**src/rtl/frame_fetch_pkg.sv**
```systemverilog
// Shared constants and FSM state type for the port-B frame fetch sequencer.
// The region bases are also used by the memory stage's address decode.
package frame_fetch_pkg;
  localparam int FRAME_WORDS = 90000;
  localparam int RAM_BASE    = 90300;
  localparam int SIN_BASE    = 90000;
  localparam int CNT_W       = 17;

  typedef enum logic [1:0] {IDLE, FETCH, DRAIN, DONE} state_e;
endpackage

```
**src/rtl/frame_fetch_ctrl_sync_fifo.sv**
```systemverilog
// Small synchronous FIFO with a combinational head word and an occupancy count.
// Flush has the same effect as reset but is driven by the controller.
module sync_fifo #(
  parameter int W     = 25,
  parameter int DEPTH = 4,
  localparam int PW   = (DEPTH > 1) ? $clog2(DEPTH) : 1,
  localparam int CW   = $clog2(DEPTH + 1)
) (
  input  logic          clk,
  input  logic          rst,
  input  logic          flush_i,
  input  logic          wr_en_i,
  input  logic [W-1:0]  wr_data_i,
  input  logic          rd_en_i,
  output logic [W-1:0]  rd_data_o,
  output logic [CW-1:0] count_o,
  output logic          full_o,
  output logic          empty_o
);
  logic [W-1:0]  mem_q [DEPTH];
  logic [PW-1:0] wptr_q, rptr_q;
  logic [CW-1:0] cnt_q;
  logic          wr, rd;

  function automatic logic [PW-1:0] nxt(input logic [PW-1:0] p);
    return (p == PW'(DEPTH - 1)) ? '0 : p + 1'b1;
  endfunction

  assign empty_o   = (cnt_q == '0);
  assign full_o    = (cnt_q == CW'(DEPTH));
  assign count_o   = cnt_q;
  assign rd_data_o = mem_q[rptr_q];
  assign rd        = rd_en_i & ~empty_o;
  // a write into a full FIFO is only legal when the head leaves the same cycle
  assign wr        = wr_en_i & (~full_o | rd);

  always_ff @(posedge clk) begin
    if (rst || flush_i) begin
      wptr_q <= '0;
      rptr_q <= '0;
      cnt_q  <= '0;
    end else begin
      if (wr) wptr_q <= nxt(wptr_q);
      if (rd) rptr_q <= nxt(rptr_q);
      case ({wr, rd})
        2'b10:   cnt_q <= cnt_q + 1'b1;
        2'b01:   cnt_q <= cnt_q - 1'b1;
        default: cnt_q <= cnt_q;
      endcase
    end
  end

  always_ff @(posedge clk) begin
    if (wr) mem_q[wptr_q] <= wr_data_i;
  end
endmodule

```
**src/rtl/frame_fetch_ctrl.sv**
```systemverilog
// Port-B frame sweep sequencer: issues one read per cycle under FIFO credit,
// tracks the fixed read latency with a valid shift register, streams pixels out.
module frame_fetch_ctrl #(
  parameter int ADDR_W      = 18,
  parameter int DATA_W      = 24,
  parameter int FRAME_WORDS = frame_fetch_pkg::FRAME_WORDS,
  parameter int RAM_BASE    = frame_fetch_pkg::RAM_BASE,
  parameter int RD_LAT      = 2,
  parameter int FIFO_DEPTH  = 4
) (
  input  logic              clk,
  input  logic              rst,
  input  logic              start,
  input  logic              src_sel,
  input  logic              abort,
  output logic [ADDR_W-1:0] mem_addr_b,
  input  logic [DATA_W-1:0] mem_rdata_b,
  output logic [DATA_W-1:0] pix_data,
  output logic              pix_valid,
  input  logic              pix_ready,
  output logic              pix_last,
  output logic              busy,
  output logic              done
);
  import frame_fetch_pkg::*;

  localparam int CW = $clog2(FIFO_DEPTH + 1);

  state_e              state_q, state_d;
  logic [ADDR_W-1:0]   base_q, base_d, addr_q, addr_d;
  logic [CNT_W-1:0]    issue_q, issue_d, accept_q, accept_d;
  logic [RD_LAT-1:0]   vld_sr_q, last_sr_q;
  logic [CW-1:0]       outst, fifo_cnt;
  logic                fifo_full, fifo_empty, credit, issue_go, flush, pop;
  logic [DATA_W:0]     fifo_rd;

  always_comb begin
    outst = '0;
    for (int i = 0; i < RD_LAT; i++) outst = outst + CW'(vld_sr_q[i]);
  end

  // every in-flight read already owns a FIFO slot, so a write can never overflow
  assign credit = ~fifo_full &&
                  (({1'b0, outst} + {1'b0, fifo_cnt}) < (CW + 1)'(FIFO_DEPTH));
  assign pop    = ~fifo_empty & pix_ready;

  always_comb begin
    state_d  = state_q;
    base_d   = base_q;
    addr_d   = addr_q;
    issue_d  = issue_q;
    accept_d = accept_q;
    issue_go = 1'b0;
    flush    = 1'b0;
    if (pop && accept_q != CNT_W'(FRAME_WORDS)) accept_d = accept_q + 1'b1;
    unique case (state_q)
      IDLE: begin
        if (start && !abort) begin
          state_d  = FETCH;
          base_d   = src_sel ? ADDR_W'(RAM_BASE) : '0;
          issue_d  = '0;
          accept_d = '0;
        end
      end
      FETCH: begin
        if (credit) begin
          issue_go = 1'b1;
          addr_d   = base_q + ADDR_W'(issue_q);
          issue_d  = issue_q + 1'b1;
          if (issue_q == CNT_W'(FRAME_WORDS - 1)) state_d = DRAIN;
        end
      end
      DRAIN: begin
        if (accept_d == CNT_W'(FRAME_WORDS)) state_d = DONE;
      end
      DONE: state_d = IDLE;
      default: state_d = IDLE;
    endcase
    if (abort && state_q != IDLE) begin
      state_d  = IDLE;
      flush    = 1'b1;
      issue_go = 1'b0;
    end
    if (state_d == IDLE) addr_d = '0;
  end

  always_ff @(posedge clk) begin
    if (rst) state_q <= IDLE;
    else     state_q <= state_d;
  end

  always_ff @(posedge clk) begin
    if (rst) begin
      base_q    <= '0;
      addr_q    <= '0;
      issue_q   <= '0;
      accept_q  <= '0;
      vld_sr_q  <= '0;
      last_sr_q <= '0;
    end else begin
      base_q   <= base_d;
      addr_q   <= addr_d;
      issue_q  <= issue_d;
      accept_q <= accept_d;
      if (flush) begin
        vld_sr_q  <= '0;
        last_sr_q <= '0;
      end else begin
        vld_sr_q  <= (vld_sr_q << 1) | RD_LAT'(issue_go);
        last_sr_q <= (last_sr_q << 1) |
                     RD_LAT'(issue_go && issue_q == CNT_W'(FRAME_WORDS - 1));
      end
    end
  end

  sync_fifo #(.W(DATA_W + 1), .DEPTH(FIFO_DEPTH)) u_fifo (
    .clk       (clk),
    .rst       (rst),
    .flush_i   (flush),
    .wr_en_i   (vld_sr_q[RD_LAT-1]),
    .wr_data_i ({last_sr_q[RD_LAT-1], mem_rdata_b}),
    .rd_en_i   (pop),
    .rd_data_o (fifo_rd),
    .count_o   (fifo_cnt),
    .full_o    (fifo_full),
    .empty_o   (fifo_empty)
  );

  assign mem_addr_b = addr_q;
  assign pix_valid  = ~fifo_empty;
  assign pix_data   = fifo_rd[DATA_W-1:0];
  assign pix_last   = ~fifo_empty & fifo_rd[DATA_W];
  assign busy       = (state_q != IDLE);
  assign done       = (state_q == DONE);
endmodule
```
**config.mk**
```make
export PLATFORM = asap7
export DESIGN_NAME = frame_fetch_ctrl
export DESIGN_NICKNAME = d
export VERILOG_FILES = /design/src/rtl/frame_fetch_pkg.sv /design/src/rtl/frame_fetch_ctrl_sync_fifo.sv /design/src/rtl/frame_fetch_ctrl.sv
export SDC_FILE = /design/constraint.sdc
export NUM_CORES = 1
export LEC_CHECK = 0
export BUFFER_PORTS_ARGS = -buffer_cell BUFx2_ASAP7_75t_R
export CORE_MARGIN = 1
export CORE_UTILIZATION = 36
export CORNER = BC
export DETAILED_ROUTE_END_ITERATION = 16
export GPL_TIMING_DRIVEN = 0
export HOLD_SLACK_MARGIN = 15.0
export PLACE_DENSITY = 0.54
export RECOVER_POWER = 50
export SLEW_MARGIN = 20
export SYNTH_ARGS = -nofsm -noshare
export SYNTH_HDL_FRONTEND = slang
export SYNTH_SLANG_ARGS = --single-unit
```
**constraint.sdc**
```tcl
# times in ps, capacitances in fF
create_clock -name clk -period 365 [get_ports clk]
set_input_delay 36.5 -clock clk [delete_from_list [all_inputs] [get_ports clk]]
set_output_delay 36.5 -clock clk [all_outputs]
set_load 1 [all_outputs]
```
==> impl_metrics.env, run 1 <==
export IMPL_status="finished, final reports clean"
export IMPL_grt_use_total_pct=7.895
export IMPL_rrSetupSlack_ps=75
export IMPL_grt_pass1_wl_um=3886
export IMPL_m4_length_um=131
export IMPL_grt_pass1_vias=7731
export IMPL_critPathMaxFanout=7
export IMPL_setup_worst_path_end_class="flop"
export IMPL_die_width_um=19.81
export IMPL_min_delay_start="abort"
export IMPL_slew_headroom_pct=80.78
export IMPL_worst_endpoint_required_ps=422
export IMPL_p_comb_share_pct=15.4
export IMPL_vias_per_cell=6.501
export IMPL_min_period_ps=289.7
export IMPL_final_nets=1142
export IMPL_synth_cell_area_sq_um=114.2
export IMPL_ys_seq_elements=168
export IMPL_cts_root_buf="BUFx4"
export IMPL_route_top_layer_used="M5"
export IMPL_post_route_period_util_pct=79.36
export IMPL_synth_top_cell_area_share_pct=42.88
export IMPL_internal_power_w=0.001310
export IMPL_die_h_um=19.81
export IMPL_syn_nets=945
export IMPL_dr_pass1_iters=4
export IMPL_dpl_hpwl_um=1685
export IMPL_cts_sink_count=168
export IMPL_ant_nets=0
export IMPL_finalInstanceArea_sq_um=136.6
export IMPL_std_cell_rows=65
export IMPL_grt_ovfl_total=0
export IMPL_cp_data_arrival_time_ps=347
export IMPL_fin_tns_setup_ps=0
export IMPL_reg2reg_depth=9
export IMPL_pwr_share_seq_pct=45.3
export IMPL_hold_depth=4
export IMPL_die_area_sq_um=392.6
export IMPL_wl_per_cell_um=1.986
export IMPL_grt_max_degree=17
export IMPL_finalWirelength_um=2491
export IMPL_fmax_mhz=3452
export IMPL_start_kind="flop"
export IMPL_slew_violations=0
export IMPL_core_area_sq_um=311.8
export IMPL_hold_violations=0
export IMPL_ir_drop_uv=3974
export IMPL_diodes=0
export IMPL_cts_max_level=4
export IMPL_start_util_pct=36.64
export IMPL_clk_latency_ps=65
export IMPL_p_leak_nw=88.89
export IMPL_timing_critical_path_slowest_stage_cell="DFFHQNx1"
export IMPL_seq_area_frac_synth_pct=42.88
export IMPL_swShare_pct=24.81
export IMPL_synth_top_cells_by_area="DFFHQNx1 43%, AO21x1 12%, NOR2x1 10%"
export IMPL_pin_count=76
export IMPL_drt_iter0_drc=184
export IMPL_clkPwrFrac_pct=39.4
export IMPL_yosysWarnings=1
export IMPL_synth_ff_type="DFFHQNx1"
export IMPL_post_synth_top_area_cell="DFFHQNx1"
export IMPL_hold_path_class="primary input to flop"
export IMPL_layout_common_cells="232 x BUFx2, 168 x DFFHQNx1, 158 x AO21x1"
export IMPL_r2r_end="mem_addr_b[16]$_SDFFE_PP0P_"
export IMPL_clk_pin_slew_worst_paths_ps=13
export IMPL_ys_async_sr_fraction_pct=0
export IMPL_cts_tree="done"
export IMPL_avgSynthCellArea_sq_um=0.1250
export IMPL_power_w=0.001743
export IMPL_drive_above_1_share_pct=34.79
export IMPL_crit_path_cell_trace="AND4x1 > OA21x2 > OR4x1 > OR3x1 > NAND2x1 > AND2x2 > FAx1 > NAND2x1 > OA211x2"
export IMPL_rsz0062_at_grt="false"
export IMPL_worst_pin_slew_ps=61.50
export IMPL_final_common_cell="BUFx2"
export IMPL_pwr_density_cell_mw_per_mm2=12760
export IMPL_finClkSkew_ps=4.447
export IMPL_hold_end="state_q[0]$_SDFF_PP0_"
export IMPL_wl_m2_um=1109
export IMPL_place_congestion=0.5359
export IMPL_clk_path_buf_depth=2
export IMPL_worstSetupPathType="flop to flop"
export IMPL_startpoint="issue_q[2]$_SDFFE_PP0P_"
export IMPL_wl_m3_um=1192
export IMPL_syn_inst=914
export IMPL_r2r_start="issue_q[2]$_SDFFE_PP0P_"
export IMPL_syn2layout_area_growth_pct=19.52
export IMPL_crit_top_cell="NAND2x1"
export IMPL_max_stage_delay_ps=53
export IMPL_io_buffers=74
export IMPL_ys_types=29
export IMPL_setup_viol=0
export IMPL_drc_errors=0
export IMPL_cts_buffers=17
export IMPL_num_vias=8152
export IMPL_cap_violations=0
export IMPL_placed_area_sq_um=123.4
export IMPL_switchingPower_w=0.0004323
export IMPL_cts_setup_buffers=0
-- per-layer routing --
metal / GRT usage [%] / vias to the layer above
M1: - / 3409
M2: 18.50 / 4430
M3: 15.81 / 242
M4: 2.290 / 71
M5: 1.815 / 0
M6: 0 / 0
M7: 0 / -
-- worst max-delay path: cells and delay by family, from the launching register on --
family / cells / cell delay [ps]
and+or+nand+nor: 6 / 150
DFF: 1 / 53
AOI/OAI and AO/OA: 2 / 42
adders and majority gates: 1 / 36
-- final cells by class --
| cell class | count | area [sq um] |
|---|---|---|
| buffer | 57 | 4.287 |
| clock buffer | 23 | 4.826 |
| clock inverter | 9 | 0.9040 |
| fill | 1710 | 175.2 |
| inverter | 99 | 4.330 |
| multi-input combinational | 590 | 56.45 |
| sequential | 168 | 48.99 |
| tap | 130 | 3.791 |
| timing repair buffer | 178 | 12.98 |
-- Yosys cell counts (2+ instances only) --
| cell type | count |
|---|---|
| OR4x1 | 17 |
| OR2x2 | 13 |
| NOR2x1 | 133 |
| XNOR2x2 | 14 |
| NAND2x1 | 59 |
| AND2x2 | 31 |
| AOI211x1 | 2 |
| AO21x1 | 158 |
| AOI21x1 | 4 |
| BUFx2 | 50 |
| AND3x1 | 33 |
| OAI21x1 | 15 |
| NOR3x1 | 3 |
| OA21x2 | 15 |
| BUFx3 | 3 |
| INVx1 | 99 |
| XOR2x2 | 8 |
| OR3x1 | 22 |
| BUFx6f | 3 |
| DFFHQNx1 | 168 |
| AND4x1 | 7 |
| OA211x2 | 42 |
| OR5x1 | 9 |
-- metrics by stage --
| step | util (%) | setup WS [ps] | instances | hold slack (ps) |
|---|---|---|---|---|
| 2_1_floorplan | - | 90.67 | 914 | 32.11 |
| 3_3_place_gp | 39.59 | 68.41 | 1118 | 35.22 |
| 3_5_place_dp | 39.59 | 67.84 | 1118 | 35.19 |
| 4_1_cts | 43.86 | 73.00 | 1254 | 15.53 |
| 5_1_grt | 43.80 | 63.02 | 1254 | 16.56 |
| 6_report | 43.80 | 75.33 | 1254 | 17.80 |
-- power by group through the flow --
stage	registers, W	logic (W)	clock network (W)
2_1_floorplan	0.000811	0.000172	0
3_3_place_gp	0.000813	0.000239	0
3_5_place_dp	0.000813	0.000239	0
4_1_cts	0.000790	0.000270	0.000695
5_1_grt	0.000791	0.000283	0.000716
6_report	0.000789	0.000268	0.000686
-- flip-flops by register name, indices dropped and copies added (netlist names), 2 cells and up, named ones only --
signal          flops
u_fifo.mem_q      100
mem_addr_b         18
accept_q           17
issue_q            17
u_fifo.count_o      3
last_sr_q           2
state_q             2
u_fifo.rptr_q       2
u_fifo.wptr_q       2
vld_sr_q            2
-- cells by family (layout without fill, tap and decap cells) --
group,count (synthesis),in the layout,share of synthesized area (%)
adders and majority gates,2,2,0.2935
AOI/OAI and AO/OA,237,237,20.09
DFF,168,168,42.88
buffers and inverters,156,366,7.695
xor gates and xnor gates,22,22,3.088
and+or+nand+nor,329,329,25.96
-- how the worst max path moves through the flow --
stage	end	slack, ps	depth (start not counted)
floorplan	mem_addr_b[16]$_SDFFE_PP0P_	91	9
global placement	mem_addr_b[16]$_SDFFE_PP0P_	68	9
detailed placement	mem_addr_b[16]$_SDFFE_PP0P_	68	9
CTS	mem_addr_b[16]$_SDFFE_PP0P_	73	9
global route	mem_addr_b[16]$_SDFFE_PP0P_	63	9
finish	mem_addr_b[16]$_SDFFE_PP0P_	75	9
-- repair_timing --
item | in CTS | in global routing
endpoints found under the hold margin | 111 | 0
gates resized for setup | 0 | 0
hold buffers | 104 | 0
setup endpoints to repair | 0 | 0
(Power assumes the default switching activity.)
==> inputs of run 2 (changes only) <==
clock period = 273 ps   (was 365 ps; I/O delays follow)
==> impl_metrics.env, run 2 (synthesis results as in run 1) <==
export IMPL_io_buffers=74
export IMPL_grt_pass1_wl_um=3898
export IMPL_clk_path_buf_depth=2
export IMPL_crit_path_cell_trace="AND4x2 > OA21x2 > OR4x1 > OR3x2 > NAND2x1 > AND2x2 > FAx1 > NAND2x1 > OA211x2"
export IMPL_finClkSkew_ps=4.509
export IMPL_worstSetupPathType="flop to flop"
export IMPL_slew_headroom_pct=82.76
export IMPL_die_width_um=19.81
export IMPL_crit_end="mem_addr_b[16]$_SDFFE_PP0P_"
export IMPL_dpl_hpwl_um=1653
export IMPL_grt_max_degree=17
export IMPL_hold_violations=0
export IMPL_diodes=0
export IMPL_timing_critical_path_slowest_stage_cell="DFFHQNx2"
export IMPL_largest_reg_flops=100
export IMPL_hold_path_class="primary input to flop"
export IMPL_finalWirelength_um=2480
export IMPL_drt_iter0_drc=142
export IMPL_cts_sink_count=168
export IMPL_num_vias=8300
export IMPL_r2r_end="mem_addr_b[16]$_SDFFE_PP0P_"
export IMPL_cts_root_buf="BUFx4"
export IMPL_worst_pin_slew_ps=55.17
export IMPL_drive_above_1_share_pct=37.39
export IMPL_max_flop_register="u_fifo.mem_q"
export IMPL_cts_tree="done"
export IMPL_die_area_sq_um=392.6
export IMPL_core_area_sq_um=311.8
export IMPL_startpoint="issue_q[3]$_SDFFE_PP0P_"
export IMPL_start_util_pct=36.64
export IMPL_fin_cells=1288
export IMPL_syn2layout_area_growth_pct=21.89
export IMPL_layout_common_cells="255 x BUFx2, 165 x DFFHQNx1, 157 x AO21x1"
export IMPL_status="finished, final reports clean"
export IMPL_cts_max_level=4
export IMPL_final_nets=1176
export IMPL_setup_worst_path_end_class="flop"
export IMPL_ir_drop_uv=4781
export IMPL_cp_top_family="simple AND/OR/NAND/NOR gates"
export IMPL_vias_per_cell=6.444
export IMPL_wl_m3_um=1248
export IMPL_cp_num_buf_inv=0
export IMPL_final_common_cell="BUFx2"
export IMPL_clk_pin_slew_worst_paths_ps=15
export IMPL_min_period_ps=264.1
export IMPL_p_leak_nw=91.92
export IMPL_pwr_density_cell_mw_per_mm2=16560
export IMPL_wl_m2_um=1046
export IMPL_crit_cells=9
export IMPL_rrSetupSlack_ps=9
export IMPL_crit_top_cell="NAND2x1"
export IMPL_fin_util_pct=44.66
export IMPL_slew_violations=0
export IMPL_wl_per_cell_um=1.925
export IMPL_die_h_um=19.81
export IMPL_r2r_start="issue_q[3]$_SDFFE_PP0P_"
export IMPL_grt_pass1_vias=7858
export IMPL_cap_violations=0
export IMPL_grt_use_total_pct=7.895
export IMPL_fillers=1641
export IMPL_worst_endpoint_required_ps=327
export IMPL_cp_data_arrival_time_ps=319
export IMPL_reg2reg_depth=9
export IMPL_dp_cells=1118
export IMPL_place_congestion=0.5423
export IMPL_critPathMaxFanout=4
export IMPL_pin_count=76
export IMPL_post_route_period_util_pct=96.75
export IMPL_min_delay_start="mem_rdata_b[11]"
export IMPL_fmax_mhz=3786
export IMPL_ant_nets=0
export IMPL_dr_pass1_iters=3
export IMPL_grt_ovfl_total=0
export IMPL_drc_errors=0
export IMPL_clk_latency_ps=64
export IMPL_whs_ps=17.53
export IMPL_cts_buffers=17
export IMPL_max_stage_delay_ps=47
export IMPL_start_kind="flop"
export IMPL_setup_viol=0
export IMPL_std_cell_rows=65
export IMPL_m4_length_um=125
## run 2: changes by cell type in the layout (fill, tap and decap cells not counted), moves of 2 or more
cell,previous run,this run
BUFx2,232,255
BUFx3,1,10
BUFx6f,1,5
BUFx4f,4,1
DFFHQNx1,168,165
DFFHQNx2,0,3
INVx3,2,5
OR3x1,23,21
OR3x2,0,2
## run 2: worst min-delay path, stage by stage
cell,delay (ps)
BUFx2,10
BUFx2,12
BUFx2,13
BUFx2,15
AO21x1,16
## run 2: cell type report
class	instances	area [sq um]	share of cell area, %
multi-input cells	590	56.51	40.58
flip-flops and latches	168	49.03	35.21
repair buffers	212	15.59	11.19
plain buffers	57	4.534	3.256
clock buffers	21	4.432	3.183
inverters	99	4.345	3.120
well taps	130	3.791	2.722
clock inverters	11	1.021	0.7329
## run 2: where the power goes
group	switching [W]	total, W	internal (W)
combinational	0.000144	0.000372	0.000228
sequential	0.0000387	0.00106	0.00102
clock	0.000394	0.000878	0.000484
## run 2: metal layers
| metal | GRT usage, % | vias to the layer above | share of wire (%) |
|---|---|---|---|
| M7 | 0 | - | 0 |
| M4 | 2.119 | 56 | 5.0 |
| M1 | - | 3477 | - |
| M3 | 16.37 | 269 | 50 |
| M2 | 18.01 | 4498 | 42 |
| M6 | 0 | 0 | 0 |
| M5 | 1.815 | 0 | 2.4 |
## run 2: how the worst min path moves through the flow
stage,end,slack (ps),depth (start not counted)
after global routing,u_fifo.mem_q[3][11]$_DFFE_PP_,15,5
final,u_fifo.mem_q[3][11]$_DFFE_PP_,18,5
after CTS,u_fifo.mem_q[3][0]$_DFFE_PP_,15,5
after floorplan,state_q[1]$_SDFF_PP0_,23,1
after detailed placement,last_sr_q[1]$_SDFF_PP0_,35,1
after global placement,last_sr_q[1]$_SDFF_PP0_,35,1
## run 2: repair_timing
item	in CTS	in global routing
setup buffers	2	8
hold endpoints to repair	114	6
resized for setup	3	6
hold buffers	124	4
setup endpoints to repair	21	30
pin swaps	3	5
## run 2: per-stage QoR
step / setup slack [ps] / setup TNS [ps] / power [W] / instance area (sq um)
3_5_place_dp: -26.28 / -26.28 / 0.001406 / 123.5
4_1_cts: 1.105 / 0 / 0.002321 / 138.2
3_3_place_gp: -27.09 / -27.09 / 0.001406 / 123.5
6_report: 8.861 / 0 / 0.002306 / 139.3
2_1_floorplan: 3.657 / 0 / 0.001314 / 114.3
5_1_grt: -0.2825 / -0.2825 / 0.002372 / 139.3
==> inputs of run 3 (changes only) <==
CORE_UTILIZATION = 40   (was 36)
PLACE_DENSITY = 0.58   (was 0.54)
clock period = 290 ps   (was 273 ps; I/O delays follow)
==> impl_metrics.env, run 3 (synthesis results as in run 1) <==
export IMPL_status="finished, final reports clean"
export IMPL_slew_headroom_pct=82.69
export IMPL_fin_tns_setup_ps=0
export IMPL_fin_cells=1258
export IMPL_drive_above_1_share_pct=35.89
export IMPL_finalWirelength_um=2362
export IMPL_crit_top_cell="NAND2x1"
export IMPL_cap_violations=0
export IMPL_worst_pin_slew_ps=55.39
export IMPL_grt_pass1_vias=7782
export IMPL_cts_buffers=17
export IMPL_start_kind="flop"
export IMPL_largest_reg_flops=100
export IMPL_core_area_sq_um=282.0
export IMPL_grt_use_total_pct=8.130
export IMPL_placed_area_sq_um=123.3
export IMPL_diodes=0
export IMPL_drt_iter0_drc=166
export IMPL_pin_count=76
export IMPL_rsz0062_at_grt="false"
export IMPL_finalInstanceArea_sq_um=137.5
export IMPL_cts_sink_count=168
export IMPL_cp_num_buf_inv=0
export IMPL_cp_data_arrival_time_ps=338
export IMPL_p_leak_nw=89.97
export IMPL_wl_per_cell_um=1.878
export IMPL_post_route_period_util_pct=96.36
export IMPL_timing_critical_path_slowest_stage_cell="DFFHQNx2"
export IMPL_worstSetupPathType="flop to flop"
export IMPL_min_period_ps=279.5
export IMPL_place_congestion=0.5278
export IMPL_ir_drop_uv=4691
export IMPL_cp_top_family="simple AND/OR/NAND/NOR gates"
export IMPL_grt_max_degree=17
export IMPL_max_flop_register="u_fifo.mem_q"
export IMPL_start_util_pct=40.51
export IMPL_pwr_density_cell_mw_per_mm2=16170
export IMPL_dr_pass1_iters=4
export IMPL_grt_ovfl_total=0
export IMPL_syn2layout_area_growth_pct=20.39
export IMPL_dpl_hpwl_um=1608
export IMPL_finClkSkew_ps=7.326
export IMPL_dp_cells=1112
export IMPL_worst_endpoint_required_ps=348
export IMPL_hold_path_class="primary input to flop"
export IMPL_crit_path_cell_trace="AND4x2 > OA21x2 > OR4x2 > OR3x2 > NAND2x1 > AND2x2 > FAx1 > NAND2x1 > OA211x2"
export IMPL_setup_viol=0
export IMPL_die_area_sq_um=357.2
export IMPL_final_common_cell="BUFx2"
export IMPL_vias_per_cell=6.594
export IMPL_std_cell_rows=62
export IMPL_die_h_um=18.90
export IMPL_num_vias=8295
export IMPL_max_stage_delay_ps=50
export IMPL_critPathMaxFanout=5
export IMPL_fillers=1514
export IMPL_grt_pass1_wl_um=3754
export IMPL_clk_pin_slew_worst_paths_ps=13
export IMPL_slew_violations=0
export IMPL_clk_latency_ps=65
export IMPL_fmax_mhz=3578
export IMPL_setup_worst_path_end_class="flop"
export IMPL_cts_max_level=4
export IMPL_hold_violations=0
export IMPL_drc_errors=0
export IMPL_ant_nets=0
export IMPL_die_width_um=18.90
export IMPL_power_w=0.002225
export IMPL_io_buffers=74
export IMPL_cts_root_buf="BUFx4"
export IMPL_final_nets=1153
export IMPL_clk_path_buf_depth=2
export IMPL_cts_tree="done"
export IMPL_layout_common_cells="241 x BUFx2, 166 x DFFHQNx1, 158 x AO21x1"
## run 3: cell types whose count changed in the layout (fill, tap and decap cells not counted), sizes merged
cell,change
INV,-5
BUF,-19
## run 3: layout make-up
type	count	area (sq um)	area share (%)
Clock inverter	6	0.5395	0.3922
Tap cell	124	3.616	2.629
Inverter	99	4.330	3.148
Sequential cell	168	49.02	35.64
Multi-Input combinational cell	590	56.51	41.09
Buffer	57	4.359	3.169
Clock buffer	25	5.365	3.901
Timing Repair Buffer	189	13.81	10.04
## run 3: power breakdown
| group | internal (W) | total (W) | leakage (nW) | switching (W) |
|---|---|---|---|---|
| Sequential | 0.000958 | 0.000994 | 24.5 | 0.0000361 |
| Combinational | 0.000213 | 0.000348 | 59.9 | 0.000135 |
| Clock | 0.000535 | 0.000883 | 5.57 | 0.000348 |
## run 3: path summary, 6_finish.rpt
check | from | to | slack (ps) | cells past startpoint
worst max-delay path | issue_q[3]$_SDFFE_PP0P_ | mem_addr_b[16]$_SDFFE_PP0P_ | 11 | 9
worst min-delay path | mem_rdata_b[7] | u_fifo.mem_q[2][7]$_DFFE_PP_ | 18 | 5
worst max register to register | issue_q[3]$_SDFFE_PP0P_ | mem_addr_b[16]$_SDFFE_PP0P_ | 11 | 9
worst min register to register | last_sr_q[0]$_SDFF_PP0_ | last_sr_q[1]$_SDFF_PP0_ | 33 | 1
## run 3: repair_timing
| item | CTS | global route |
|---|---|---|
| hold buffers | 111 | 2 |
| endpoints found under the setup margin | 1 | 1 |
| setup buffers | 0 | 2 |
| endpoints found under the hold margin | 116 | 3 |
| gates resized for setup | 1 | 4 |
## run 3: layer usage
metal,GRT usage [%],vias to the layer above,wire [um]
M2,18.49,4513,1011
M5,2.067,0,56
M6,0,0,0
M3,16.93,291,1181
M7,0,-,0
M1,-,3430,-
M4,1.933,61,113
## run 3: per-stage QoR
step / utilization (%) / hold slack (ps) / setup WS (ps)
final: 48.77 / 18.33 / 10.54
after global routing: 48.77 / 15.06 / 2.270
after CTS: 48.67 / 15.35 / 1.273
after detailed placement: 43.70 / 33.73 / -5.414
after global placement: 43.70 / 34.63 / -5.889
after floorplan: - / 24.61 / 15.67
## run 3: tightest hold or removal path: stages
cell and delay (ps):
BUFx2 10, BUFx2 12, BUFx2 12, BUFx2 15, AO21x1 15
